[config.mk]
export PLATFORM = ihp-sg13g2
export DESIGN_NAME = instr_decode_stage
export DESIGN_NICKNAME = d
export VERILOG_FILES = /design/src/rtl/decode_pkg.sv /design/src/rtl/pipe_skid_reg.sv /design/src/rtl/instr_decode_stage.sv
export SDC_FILE = /design/constraint.sdc
export NUM_CORES = 1
export LEC_CHECK = 0
export ABC_AREA = 1
export BUFFER_PORTS_ARGS = -buffer_cell sg13g2_buf_4
export CAP_MARGIN = 10
export CORE_MARGIN = 20
export CORE_UTILIZATION = 45
export DETAILED_ROUTE_END_ITERATION = 12
export PLACE_DENSITY = 0.71
export SLEW_MARGIN = 30
export SYNTH_ARGS = -nofsm -noshare
export SYNTH_HDL_FRONTEND = slang
export SYNTH_SLANG_ARGS = --single-unit
[constraint.sdc]
create_clock -name clk -period 1.76 [get_ports clk]
set_input_delay 0.352 -clock clk [delete_from_list [all_inputs] [get_ports clk]]
set_output_delay 0.352 -clock clk [all_outputs]
set_load 0.005 [all_outputs]
[src/rtl/decode_pkg.sv]
// Shared widths, named opcodes and helpers for the UAZ instruction decode stage.
package decode_pkg;

    localparam int OP_W_DEF  = 3;
    localparam int REG_W_DEF = 3;

    localparam logic [2:0] OPC_NOP = 3'd0;
    localparam logic [2:0] OPC_MOV = 3'd1;
    localparam logic [2:0] OPC_ADD = 3'd2;
    localparam logic [2:0] OPC_SUB = 3'd3;
    localparam logic [2:0] OPC_AND = 3'd4;
    localparam logic [2:0] OPC_OR  = 3'd5;
    localparam logic [2:0] OPC_LD  = 3'd6;
    localparam logic [2:0] OPC_ST  = 3'd7;

    function automatic int instr_w(input int op_w, input int reg_w);
        return op_w + 2 * reg_w;
    endfunction

    // One bit of a one-hot vector: set when the opcode value selects position k.
    function automatic logic onehot_bit(input int op, input int k);
        return op == k;
    endfunction

endpackage

[src/rtl/pipe_skid_reg.sv]
// Generic valid/ready register with a one-entry skid (two entries total) and flush.
module pipe_skid_reg #(
    parameter int DATA_W = 9
) (
    input  logic              clk,
    input  logic              rst,
    input  logic              flush,
    input  logic [DATA_W-1:0] in_data,
    input  logic              in_valid,
    output logic              in_ready,
    output logic              out_valid,
    input  logic              out_ready,
    output logic [DATA_W-1:0] out_data
);

    logic              out_valid_q, out_valid_d;
    logic [DATA_W-1:0] out_data_q, out_data_d;
    logic              skid_valid_q, skid_valid_d;
    logic [DATA_W-1:0] skid_data_q, skid_data_d;
    logic              out_free;
    logic              accept;

    // in_ready depends only on state (and reset), never on out_ready.
    assign in_ready  = !skid_valid_q && !rst;
    assign accept    = in_valid && in_ready;
    assign out_free  = !out_valid_q || out_ready;
    assign out_valid = out_valid_q;
    assign out_data  = out_data_q;

    always_comb begin
        out_valid_d  = out_valid_q;
        out_data_d   = out_data_q;
        skid_valid_d = skid_valid_q;
        skid_data_d  = skid_data_q;
        if (flush) begin
            out_valid_d  = 1'b0;
            out_data_d   = '0;
            skid_valid_d = 1'b0;
            skid_data_d  = '0;
        end else if (out_free) begin
            if (skid_valid_q) begin
                out_valid_d  = 1'b1;
                out_data_d   = skid_data_q;
                skid_valid_d = 1'b0;
            end else if (accept) begin
                out_valid_d = 1'b1;
                out_data_d  = in_data;
            end else begin
                out_valid_d = 1'b0;
                out_data_d  = '0;
            end
        end else if (accept) begin
            skid_valid_d = 1'b1;
            skid_data_d  = in_data;
        end
    end

    always_ff @(posedge clk) begin
        if (rst) begin
            out_valid_q  <= 1'b0;
            out_data_q   <= '0;
            skid_valid_q <= 1'b0;
            skid_data_q  <= '0;
        end else begin
            out_valid_q  <= out_valid_d;
            out_data_q   <= out_data_d;
            skid_valid_q <= skid_valid_d;
            skid_data_q  <= skid_data_d;
        end
    end

endmodule

[src/rtl/instr_decode_stage.sv]
// Registered UAZ decode stage: skid-buffered handshake, field split, one-hot opcode, emit counter.
// Define DECODE_HAZARD_EN to add out_hazard (RX/RY match against last emitted RX).
module instr_decode_stage import decode_pkg::*; #(
    parameter  int OP_W    = OP_W_DEF,
    parameter  int REG_W   = REG_W_DEF,
    parameter  int CNT_W   = 16,
    localparam int INSTR_W = instr_w(OP_W, REG_W)
) (
    input  logic                 clk,
    input  logic                 rst,
    input  logic                 flush,
    input  logic [INSTR_W-1:0]   in_instr,
    input  logic                 in_valid,
    output logic                 in_ready,
    output logic                 out_valid,
    input  logic                 out_ready,
    output logic [OP_W-1:0]      out_op,
    output logic [REG_W-1:0]     out_rx,
    output logic [REG_W-1:0]     out_ry,
    output logic [2**OP_W-1:0]   out_op_onehot,
    output logic [CNT_W-1:0]     out_count
`ifdef DECODE_HAZARD_EN
   ,output logic                 out_hazard
`endif
);

    localparam int NOH = 2**OP_W;

    logic [INSTR_W-1:0] word;
    logic               emit;
    logic [CNT_W-1:0]   out_count_q, out_count_d;

    pipe_skid_reg #(.DATA_W(INSTR_W)) u_skid (
        .clk       (clk),
        .rst       (rst),
        .flush     (flush),
        .in_data   (in_instr),
        .in_valid  (in_valid),
        .in_ready  (in_ready),
        .out_valid (out_valid),
        .out_ready (out_ready),
        .out_data  (word)
    );

    assign emit   = out_valid && out_ready;
    assign out_op = word[INSTR_W-1 -: OP_W];
    assign out_rx = word[2*REG_W-1 -: REG_W];
    assign out_ry = word[REG_W-1:0];

    always_comb begin
        out_op_onehot = '0;
        for (int k = 0; k < NOH; k++) begin
            out_op_onehot[k] = out_valid && onehot_bit(int'(out_op), k);
        end
    end

    // Counter survives flush; an emit in a flush cycle still counts.
    always_comb begin
        out_count_d = out_count_q;
        if (emit) out_count_d = out_count_q + CNT_W'(1);
    end

    always_ff @(posedge clk) begin
        if (rst) out_count_q <= '0;
        else     out_count_q <= out_count_d;
    end

    assign out_count = out_count_q;

`ifdef DECODE_HAZARD_EN
    logic [REG_W-1:0] last_rx_q, last_rx_d;
    logic             last_vld_q, last_vld_d;

    always_comb begin
        last_rx_d  = last_rx_q;
        last_vld_d = last_vld_q;
        if (flush) begin
            last_rx_d  = '0;
            last_vld_d = 1'b0;
        end else if (emit) begin
            last_rx_d  = out_rx;
            last_vld_d = 1'b1;
        end
    end

    always_ff @(posedge clk) begin
        if (rst) begin
            last_rx_q  <= '0;
            last_vld_q <= 1'b0;
        end else begin
            last_rx_q  <= last_rx_d;
            last_vld_q <= last_vld_d;
        end
    end

    // Tracker and output word change on the same edge, so this equals a value registered at load.
    assign out_hazard = out_valid && last_vld_q &&
                        ((out_rx == last_rx_q) || (out_ry == last_rx_q));
`endif

endmodule

After elaboration in Yosys (flattened, before gate mapping). Index checks and enable logic that the tools add are counted.

Register bits: 36. Input bits: 14. Output and inout bits: 35. Logic and storage cells: 37.

$add $sub $neg: 1. Equality and inequality tests: 7. Mux-type cells: 4. Bitwise gates (word level): 1. Reductions and logical operators: 19.

Operators with widths (count): two-way mux 9 bit (2); adder 16 x 1 -> 16 bit (second input constant) (1); == test 3 bit (second input constant) (4); logical AND 1 bit (11); == test 3 x 2 -> 1 bit (second input constant) (2); == test 3 x 1 -> 1 bit (second input constant) (1); logical NOT 1 bit (3); logical NOT 3 bit (1); OR reduction 3 bit (1); two-way mux 1 bit (2); AND reduction 2 bit (1); OR reduction 2 bit (1); logical OR 1 bit (1); inverter 1 bit (1).

Longest topological paths before layout. Gate-level depths: netlist of the first run.

Depth in word-level cells: 5. Mapped depth: 10. Mapped depth without buffers: 10.

Hierarchy. From an unflattened synthesis of the first run, not the netlist that was laid out.

Cells, all modules: 220. Area, all modules: 3400.2 sq um.

Modules (own cells, without submodules): pipe_skid_reg (instances 1, cells an instance 121, area an instance 1917.8 sq um, sequential area each 979.8 sq um); instr_decode_stage (instances 1, cells an instance 99, area an instance 1482.4 sq um, sequential area each 783.8 sq um).

Worst setup path before layout of the first run. No wires, ideal clock.

Kind: input port to flip-flop. Start point: input port out_ready. End point: register out_count_q[15] (netlist: out_count[15]). Library setup time: 119 ps. Arrival time: 1255 ps. Slack: 386 ps. Stages: 9. Cells stage by stage: nand2_2 > inv_2 > nand4_1 > nor3_2 > nand4_1 > nor3_2 > nand2_2 > nand2b_2 > nor2b_2.

Word-level cells in the longest chain between the ends: 1.

RTL lines: from (decl) (RTL line instr_decode_stage.sv:16) `input logic out_ready,`; logical AND 1 bit (RTL line instr_decode_stage.sv:45) `assign emit = out_valid && out_ready;`; to (signal assigned) (RTL line instr_decode_stage.sv:65) `else out_count_q <= out_count_d;`; to (decl) (RTL line instr_decode_stage.sv:31) `logic [CNT_W-1:0] out_count_q, out_count_d;`.

Every way passes these cells. A chain may end at the register's enable or synchronous reset.

Worst setup path after layout of the first run.
Start point: register out_count_q[0] (netlist: out_count[0]). End point: register out_count_q[15] (netlist: out_count[15]).

Word-level cells in the longest chain between the ends: 1.

RTL lines: adder 16 x 1 -> 16 bit (RTL line instr_decode_stage.sv:60) `if (emit) out_count_d = out_count_q + CNT_W'(1);`.

Every way passes these cells.

==> reports/qor.csv, run 1 <==
metric,value,unit
Vert. Die Dim,123,um
antenna diode count,0,
pins over their fanout limit,0,
final standard cell count with taps included and fillers excluded,300,
post_cts resized,0,
overall power after layout,0.00156,W
Row Count,21,
initial DRC count,46,
average wire per standard cell,19.6,um
first-pass GRT wire length,9960,um
total gr overflow,0,
worst setup path class,register to register,
drt total wl,5890,um
worst reg2reg path endpoint,out_count[15]$_SDFFE_PP0P_,
mean area per synthesized cell,15.6,um^2
Worst IR Drop VDD,3.06,mV
Worst Hold Path Cells,2,
result of the run,"finished, final reports clean",
Fill cells,347,
CP Max Fanout,4,
I/O pin total,49,
Via-to-Cell Ratio,4.93,
horizontal die dimension,123,um
Final Skew,4.49,ps
Critical Path AT,1560,ps
number of register bits inferred by synthesis,36,
maximum clock path buffer count,2,
power density relative to cell area,367,mW/mm^2
clock network latency to the later pin of the worst-skew pair,230,ps
setup violators final,0,
quantity of hold-fixing buffers added after cts,0,
number of instances in the synthesized netlist,200,
final-report hold violation count,0,
Maximum Capacitance Violations,0,
Max Slew Vio Count,0,
number of remaining DRC errors,0,
slew margin rel.,85.3,%
clock tree from TritonCTS,built,
setup repair after global routing missed its margin,false,
share of synthesized area occupied by flip-flops and latches,56.5,%
Nets,312,
worst min-delay path class,register to register,
number of vias after detailed routing,1479,
Setup Slack @ Placement,143,ps
Total Neg Setup Slack,0,ps
share of final-layout standard cells stronger than drive strength 1,22.3,%
Final WS setup,310,ps
Starting Density,47.3,%
clk sink count,36,
setup repair bufs after CTS,0,
launching point of the worst reg2reg path,out_count[0]$_SDFFE_PP0P_,
crit start category,register,
pin count of the biggest net entering global routing,9,
number of buffers created by CTS,9,
Initial DRT Pass Iterations,4,
post-synth design cell area,0.00312,mm^2
static leakage power,168,nW
Tcrit/Tclk final,82.4,%
area of the die,0.0152,mm^2
synthesis warning total,1,
transition time at the pin with the least slew margin,369,ps
shortest period the worst path allows,1450,ps
global-route total usage across every layer,5.89,%
routability-driven placement congestion ratio,0.553,
core region area,0.00659,mm^2
sort of element at the end of the critical path,register,
layout overhead on the synthesized area,36.5,%
maximum achievable frequency,690,MHz
HPWL Detailed,4750,um
clk root buf,buf_4,
endpoint of the worst hold-timing path,u_skid.skid_data_q[4]$_SDFFE_PP0P_,
placed instance count,287,
min-delay src,u_skid.skid_data_q[4]$_SDFFE_PP0P_,
number of antenna violations at the first check in global routing,0,
data required time of the critical path,1870,ps
Worst Reg-to-Reg Cells,9,
number of routed nets with antenna violations,0,
well tap count,0,
flop2flop setup slack,310,ps
total number of H-tree levels,3,
Unique masters post-synth,22,
clock-pin transition on the worst setup and hold timing paths,40,ps
number of global-route vias before repair,1615,
number of buffers inserted by port buffering,48,
-- where the power goes --
group          switching, W  internal, W
logic             0.0000369    0.0000299
registers        0.00000340      0.00111
clock network      0.000187     0.000194
total              0.000227      0.00134
-- synth_stat cells --
library cell	n	area, um^2
dfrbpq_1	36	1760
inv_1	27	147
a21oi_1	26	236
nor2_1	23	167
nor3_1	22	200
nand2_1	18	131
o21ai_1	16	145
buf_1	7	50.8
nand2_2	3	32.7
nand4_1	3	32.7
nor2b_1	3	27.2
nor3_2	3	49.0
a221oi_1	2	29.0
and2_1	2	18.1
nand3_1	2	18.1
a22oi_1	1	10.8
inv_2	1	7.26
nand2b_1	1	9.07
nand2b_2	1	14.5
nor2b_2	1	12.7
nor4_1	1	10.9
tiehi	1	7.26
-- registers in the layout, indices dropped and copies added, names as in the netlist --
| signal | count |
|---|---|
| u_skid.skid_data_q | 9 |
| u_skid.out_data | 9 |
| out_count | 16 |
| u_skid.out_valid | 1 |
| u_skid.skid_valid_q | 1 |
-- cells in the final DEF (no fill, tap or decap) --
| cell | netlist | final |
|---|---|---|
| a221oi_1 | 2 | 2 |
| o21ai_1 | 16 | 16 |
| nand4_1 | 3 | 3 |
| nor2b_2 | 1 | 1 |
| nor2_1 | 23 | 23 |
| nor4_1 | 1 | 1 |
| nand2_1 | 18 | 18 |
| buf_1 | 7 | 10 |
| nand3_1 | 2 | 2 |
| tiehi | 1 | 36 |
| nand2b_2 | 1 | 1 |
| a22oi_1 | 1 | 1 |
| nor2b_1 | 3 | 3 |
| inv_2 | 1 | 1 |
| nor3_1 | 22 | 22 |
| buf_4 | 0 | 58 |
| inv_1 | 27 | 31 |
| nor3_2 | 3 | 3 |
| nand2b_1 | 1 | 1 |
| nand2_2 | 3 | 3 |
| and2_1 | 2 | 2 |
| dfrbpq_1 | 36 | 36 |
| a21oi_1 | 26 | 26 |
-- logic make-up (layout without fill, tap and decap cells) --
| group | after synthesis | count (layout) | share of synthesized area (%) |
|---|---|---|---|
| other cells | 1 | 36 | 0.233 |
| buf+inv | 35 | 100 | 6.57 |
| compound gates | 45 | 45 | 13.5 |
| simple gates | 83 | 83 | 23.2 |
| flops | 36 | 36 | 56.5 |
-- layer usage --
metal,vias to the layer above,track usage [%],part of all wire [%],routed length (um)
Metal1,850,-,-,-
Metal2,617,14.9,54,3150
Metal3,12,9.29,45,2670
Metal4,0,0,1.0,60
Metal5,-,0,0,0
-- worst max-delay path, stage by stage (launching register included) --
cell and delay [ps]:
dfrbpq_1 230, nand2_2 90, nor3_2 90, nand4_1 200, nor3_2 160, nand4_1 200, nor3_2 160, nand2_2 80
nand2b_2 30, nor2b_2 90
-- through the flow --
stage	instance area, um^2	hold slack (ps)	util [%]
final	4260	289	64.6
after global routing	4260	290	64.6
after CTS	4260	289	64.6
after detailed placement	4110	279	62.3
after global placement	4110	275	62.3
after floorplan	3370	267	-
-- cell type report --
class	instances	area, um^2	area share [%]
clock buffer	9	131	3.07
clock inverter	4	21.8	0.511
inverter	28	154	3.62
multi-input combinational	128	1140	26.8
sequential	36	1760	41.4
tie	36	261	6.14
timing repair buffer	59	784	18.4
-- how the worst max path moves through the flow --
stage	from	endpoint	cells past startpoint
2_1_floorplan	out_ready	out_count[15]$_SDFFE_PP0P_	9
3_3_place_gp	out_ready	out_count[15]$_SDFFE_PP0P_	10
3_5_place_dp	out_ready	out_count[15]$_SDFFE_PP0P_	10
4_1_cts	out_count[0]$_SDFFE_PP0P_	out_count[15]$_SDFFE_PP0P_	9
5_1_grt	out_count[0]$_SDFFE_PP0P_	out_count[15]$_SDFFE_PP0P_	9
6_report	out_count[0]$_SDFFE_PP0P_	out_count[15]$_SDFFE_PP0P_	9
Power figures use the tool's default switching activity.
==> run 2: changes to the inputs <==
Settings changed: ABC_AREA 1 to 0, PLACE_DENSITY 0.71 to 0.73.
Clock period 1.76 ns to 1.3 ns, I/O delays scaled along.
==> run 2 against run 1 <==
Net effect:
- final cell count down 2.3%
- utilization increased by 0.76 points
- die area up 2.2%
- synthesized cell count fell by 3.5%
- count of clock-buffer cells in the layout unchanged
- critical path depth down 5
- first-iteration DRC count grew 91%
- routed wire length grew 5.1%
- final area increased by 2.3%
==> reports/qor.csv, run 2 <==
metric,value,unit,change
result of the run,"finished, final reports clean",,
Maximum Capacitance Violations,0,,unchanged
cells along the critical path,buf_2 -> nand2b_2 -> nor3_1 -> buf_4,,
setup violators final,0,,unchanged
layout overhead on the synthesized area,35.3,%,
shortest period the worst path allows,1160,ps,
global routing Metal4 resource utilization,0.120,%,+0.12 points
Worst IR Drop VDD,11.5,mV,+280%
number of global-route vias before repair,1612,,-0.19%
cell type contributing the most total cell area after synthesis,dfrbpq_1,,
fraction of post-synthesis cell area in the top cell type by area,54.8,%,-1.8 points
min-delay src,in_instr[7],,
share of final-layout standard cells stronger than drive strength 1,21.2,%,-1.2 points
Starting Density,48.3,%,+0.98 points
CP Max Fanout,7,,+3
final-report hold violation count,0,,unchanged
cell types occupying the most area after synthesis,"dfrbpq_1, nor2_1, nand2_1",,
global-route total usage across every layer,5.92,%,+0.034 points
share of synthesized area occupied by flip-flops and latches,54.8,%,-1.8 points
"commonest cells after routing, fill and taps aside","buf_4, dfrbpq_1, tiehi",,
Max Slew Vio Count,0,,unchanged
Critical Path AT,900,ps,-660 ps
number of routed nets with antenna violations,0,,unchanged
Initial DRT Pass Iterations,4,,unchanged
number of vias after detailed routing,1541,,+4.2%
setup repair bufs after CTS,0,,unchanged
Tcrit/Tclk final,89.4,%,
number of antenna violations at the first check in global routing,0,,unchanged
maximum clock path buffer count,2,,unchanged
transition time at the pin with the least slew margin,275,ps,-94.3 ps
worst min-delay path class,primary input to register,,
timing startpoint of the critical path,u_skid.out_valid$_SDFFE_PP0P_,,
"Largest delay share family, worst path",buffers and inverters,,
maximum achievable frequency,860,MHz,
Unique masters post-synth,23,,+4.5%
max FFs per register,16,,unchanged
number of remaining DRC errors,0,,unchanged
I/O pin total,49,,unchanged
most heavily used metal layer in global routing,Metal2,,
well tap count,0,,unchanged
initial DRC count,88,,+91%
number of buffers inserted by port buffering,48,,unchanged
Critical Path Slowest Stage Cell,dfrbpq_1,,
synthesis warning total,1,,unchanged
relative contribution of sequential cells to total power,71.4,%,about the same
proportion of power drawn by the clock network,24.1,%,-0.3 points
power density relative to cell area,485,mW/mm^2,+32%
area of the die,0.0155,mm^2,+2.2%
number of buffer and inverter instances along the worst setup path,2,,+2
fraction of power spent switching nets,14.4,%,-0.16 points
mean area per synthesized cell,16.7,um^2,+7.0%
share of total power in combinational logic,4.5,%,+0.2 points
Via-to-Cell Ratio,5.26,,+6.7%
Total Neg Setup Slack,0,ps,unchanged
drt total wl,6190,um,+5.1%
antenna diode count,0,,unchanged
Nets,305,,-2.2%
number of instances in the synthesized netlist,193,,-3.5%
horizontal die dimension,125,um,+1.1%
overall power after layout,0.00212,W,+35%
cell with the most instances after synthesis,dfrbpq_1,,
routability-driven placement congestion ratio,0.510,,-7.8%
Final Skew,4.58,ps,+0.0819 ps
flip-flop cell with the highest count after synthesis,dfrbpq_1,,
clk sink count,36,,unchanged
Commonest cells post-synth,"dfrbpq_1, nor2_1, nand2_1",,
"leading cell type in the layout, fill and taps excluded",buf_4,,
Metal3 global-route usage,8.54,%,-0.75 points
clock tree from TritonCTS,built,,
average wire per standard cell,21.1,um,+7.6%
core region area,0.00667,mm^2,+1.2%
clock-pin transition on the worst setup and hold timing paths,40,ps,about the same
first-pass GRT wire length,10200,um,+2.2%
worst setup path class,register to primary output,,
pin count of the biggest net entering global routing,9,,unchanged
number of buffers created by CTS,9,,unchanged
total gr overflow,0,,unchanged
crit start category,register,,
launching point of the worst reg2reg path,out_count[5]$_SDFFE_PP0P_,,
total number of H-tree levels,3,,unchanged
pins over their fanout limit,0,,unchanged
data required time of the critical path,1040,ps,-830 ps
Vert. Die Dim,125,um,+1.1%
power dissipated by switching net loads,0.000304,W,+34%
clock network latency to the later pin of the worst-skew pair,220,ps,about the same
sort of element at the end of the critical path,primary output,,
Metal2 demand-to-capacity share in global routing,16.0,%,+1.0 points
Fill cells,347,,unchanged
number of register bits inferred by synthesis,36,,unchanged
Row Count,21,,unchanged
peak per-stage delay on the critical path,240,ps,about the same
clk root buf,buf_4,,
Internal Dissipation,0.00181,W,+36%
setup repair after global routing missed its margin,false,,
static leakage power,166,nW,-1.1%
slew margin rel.,89.0,%,+3.8 points
post-synth design cell area,0.00322,mm^2,+3.3%
HPWL Detailed,5050,um,+6.4%
[run 2: changes by cell type in the layout (fill, tap and decap cells not counted), sizes merged, moves of 10 or more]
cell and change:
nor3 -10, a21oi -16, nor2 +11, o21ai -13, inv -25, nand3 +13
[run 2: routing by layer]
| layer | wire, um | up-vias |
|---|---|---|
| Metal1 | - | 858 |
| Metal2 | 3410 | 652 |
| Metal3 | 2610 | 31 |
| Metal4 | 169 | 0 |
| Metal5 | 0 | - |
[run 2: final timing paths]
| kind | to | slack (ps) | cells past startpoint |
|---|---|---|---|
| worst min register to register | u_skid.skid_data_q[8]$_SDFFE_PP0P_ | 300 | 2 |
| worst max-delay path | out_op_onehot[0] | 140 | 4 |
| worst min-delay path | u_skid.skid_data_q[7]$_SDFFE_PP0P_ | 210 | 3 |
| worst max register to register | out_count[13]$_SDFFE_PP0P_ | 190 | 4 |
[run 2: cell type report]
cell class              instances  area (um^2)  area share (%)
clock buffers                   9          131            3.00
clock inverters                 4         21.8           0.500
inverters                       3         16.3           0.375
multi-input cells             140         1340            30.8
flip-flops and latches         36         1760            40.5
tie cells                      36          261            6.00
repair buffers                 65          824            18.9
[run 2: repair_timing]
action,in CTS,in global routing
gates resized for setup,0,3
hold buffers,0,0
endpoints found under the setup margin,0,2
[run 2: cells by family after synthesis]
logic type / synth area share (%)
AND/OR/NAND/NOR: 27.7
flip-flops: 54.8
AO/OA/AOI/OAI: 7.72
buffers and inverters: 3.66
XOR/XNOR: 5.41
multiplexers: 0.563
other: 0.225
[run 2: through the flow]
| stage | util, % | worst slack, ps | cells | instance area [um^2] | hold WS (ps) |
|---|---|---|---|---|---|
| 2_1_floorplan | - | 306 | 228 | 3470 | 278 |
| 3_3_place_gp | 62.9 | 168 | 280 | 4190 | 289 |
| 3_5_place_dp | 62.9 | 136 | 280 | 4190 | 292 |
| 4_1_cts | 65.2 | 47.1 | 293 | 4350 | 203 |
| 5_1_grt | 65.4 | 25.5 | 293 | 4360 | 198 |
| 6_report | 65.4 | 138 | 293 | 4360 | 215 |
[run 2: power by group through the flow]
stage	clock [W]	combinational [W]	sequential [W]
6_report	0.000511	0.0000944	0.00151
5_1_grt	0.000579	0.000107	0.00151
4_1_cts	0.000529	0.0000934	0.00151
3_5_place_dp	0	0.0000931	0.00153
3_3_place_gp	0	0.0000912	0.00153
2_1_floorplan	0	0.0000434	0.00153
[run 2: worst reg2reg max path: stages, from the launching register on]
cell and delay [ps]:
dfrbpq_1 240, nand4_1 280, nor4_1 290, nand2_1 100, o21ai_1 60
==> run 3: changes to the inputs <==
Settings changed: BUFFER_PORTS_ARGS -buffer_cell sg13g2_buf_4 to -buffer_cell sg13g2_buf_2, CORE_ASPECT_RATIO set to 0.8, CORE_MARGIN 20 to 24.
==> run 3 against run 2 <==
Net effect:
- sequential power hardly changed
- routed wire length is 5.5% higher
- clock power is 2% higher
- clock skew is 0.64 ps lower
- highest routed layer unchanged
- fmax is 0.63% higher
==> reports/qor.csv, run 3 (same netlist as run 2, synthesis figures left out) <==
metric,value,unit,change
initial DRC count,91,,+3.4%
Initial DRT Pass Iterations,4,,unchanged
slew margin rel.,87.8,%,-1.3 points
number of vias after detailed routing,1542,,+0.065%
Max Slew Vio Count,0,,unchanged
Maximum Capacitance Violations,0,,unchanged
clk root buf,buf_4,,
average wire per standard cell,22.1,um,+4.8%
peak per-stage delay on the critical path,220,ps,-20 ps
number of buffers inserted by port buffering,48,,unchanged
Worst IR Drop VDD,4.28,mV,-63%
Starting Density,47.4,%,-0.88 points
standard cell area after detailed placement,0.00395,mm^2,-5.8%
setup repair after global routing missed its margin,false,,
drt total wl,6530,um,+5.5%
total number of H-tree levels,3,,unchanged
proportion of power drawn by the clock network,24.6,%,+0.5 points
setup violators final,0,,unchanged
antenna diode count,0,,unchanged
placed instance count,282,,+0.71%
pin count of the biggest net entering global routing,9,,unchanged
cells along the critical path,buf_1 -> nand2b_1 -> nor3_1 -> buf_2,,
worst setup path class,register to primary output,,
clock-pin transition on the worst setup and hold timing paths,40,ps,about the same
number of routed nets with antenna violations,0,,unchanged
Nets,307,,+0.66%
worst min-delay path class,primary input to register,,
clock network latency to the later pin of the worst-skew pair,220,ps,about the same
sort of element at the end of the critical path,primary output,,
global-route total usage across every layer,5.36,%,-0.56 points
Row Count,19,,-9.5%
relative contribution of sequential cells to total power,71.5,%,about the same
Total Neg Setup Slack,0,ps,unchanged
share of final-layout standard cells stronger than drive strength 1,21.0,%,-0.14 points
transition time at the pin with the least slew margin,307,ps,+31.8 ps
number of global-route vias before repair,1665,,+3.3%
Critical Path AT,890,ps,about the same
clock tree from TritonCTS,built,,
static leakage power,178,nW,+7.0%
Tcrit/Tclk final,88.8,%,-0.56 points
share of total power in combinational logic,3.9,%,-0.6 points
data required time of the critical path,1040,ps,about the same
Via-to-Cell Ratio,5.23,,-0.61%
maximum clock path buffer count,2,,unchanged
crit start category,register,,
routability-driven placement congestion ratio,0.537,,+5.3%
maximum achievable frequency,866,MHz,+0.63%
setup repair bufs after CTS,0,,unchanged
final-report hold violation count,0,,unchanged
number of remaining DRC errors,0,,unchanged
total gr overflow,0,,unchanged
max FFs per register,16,,unchanged
HPWL Detailed,5240,um,+3.8%
result of the run,"finished, final reports clean",,
number of buffer and inverter instances along the worst setup path,2,,unchanged
area of the die,0.0176,mm^2,+14%
"commonest cells after routing, fill and taps aside","buf_2, tiehi, dfrbpq_1",,
I/O pin total,49,,unchanged
CP Max Fanout,7,,unchanged
first-pass GRT wire length,10600,um,+4.0%
power density relative to cell area,514,mW/mm^2,+5.9%
layout overhead on the synthesized area,27.5,%,
Internal Dissipation,0.00180,W,-0.69%
"Largest delay share family, worst path",simple AND/OR/NAND/NOR gates,,
Critical Path Slowest Stage Cell,dfrbpq_2,,
fraction of power spent switching nets,14.8,%,+0.41 points
pins over their fanout limit,0,,unchanged
"leading cell type in the layout, fill and taps excluded",buf_2,,
clk sink count,36,,unchanged
number of buffers created by CTS,9,,unchanged
power dissipated by switching net loads,0.000312,W,+2.7%
cell area after layout,0.00411,mm^2,-5.8%
Final Skew,3.94,ps,-0.639 ps
core region area,0.00679,mm^2,+1.9%
final standard cell count with taps included and fillers excluded,295,,+0.68%
horizontal die dimension,143,um,+14%
Fill cells,389,,+12%
shortest period the worst path allows,1150,ps,-7.22 ps
Vert. Die Dim,124,um,-0.75%
number of antenna violations at the first check in global routing,0,,unchanged
well tap count,0,,unchanged
==> run 3: per-stage QoR <==
stage               util [%]  hold slack [ps]  power (W)  worst slack, ps
floorplan                  -              278    0.00157              306
finish                  60.5              217    0.00211              145
detailed placement      58.2              292    0.00161              119
CTS                     60.4              208    0.00213             81.9
global route            60.5              214    0.00219             53.4
global placement        58.2              288    0.00161              150
==> run 3: metal layers <==
metal	track usage (%)	vias to the layer above	routed length, um
Metal5	0	-	0
Metal3	8.87	14	2940
Metal1	-	866	-
Metal4	0	0	30
Metal2	13.0	662	3550
==> run 3: power by group through the flow <==
stage	registers (W)	logic, W	clock network [W]
3_5_place_dp	0.00153	0.0000805	0
3_3_place_gp	0.00153	0.0000791	0
4_1_cts	0.00151	0.0000808	0.000539
6_report	0.00151	0.0000818	0.000519
5_1_grt	0.00151	0.0000937	0.000587
2_1_floorplan	0.00153	0.0000434	0
==> run 3: area by class of cell <==
| class | count | area (um^2) | share of cell area [%] |
|---|---|---|---|
| clock buffers | 9 | 131 | 3.18 |
| clock inverters | 4 | 21.8 | 0.530 |
| inverters | 3 | 16.3 | 0.398 |
| multi-input cells | 140 | 1330 | 32.4 |
| flip-flops and latches | 36 | 1770 | 43.0 |
| tie cells | 36 | 261 | 6.36 |
| repair buffers | 67 | 579 | 14.1 |
==> run 3: worst paths after layout <==
check	from	endpoint	slack [ps]	cells after the start
setup reg to reg	out_count[2]$_SDFFE_PP0P_	out_count[12]$_SDFFE_PP0P_	190	4
hold / removal	rst	out_count[10]$_SDFFE_PP0P_	220	2
setup / recovery	u_skid.out_valid$_SDFFE_PP0P_	out_op_onehot[0]	150	4
hold reg to reg	u_skid.skid_data_q[3]$_SDFFE_PP0P_	u_skid.skid_data_q[3]$_SDFFE_PP0P_	300	2
==> run 3: worst register-to-register path, delay by kind of cell, from the launching register on <==
kind,cells,stage delay [ps]
AND/OR/NAND/NOR,3,690
flip-flops,1,240
AO/OA/AOI/OAI,1,50
==> run 3: timing repair <==
item / CTS / global route
setup endpoints to repair: 0 / 1
resized for setup: 0 / 1
hold buffers: 0 / 0
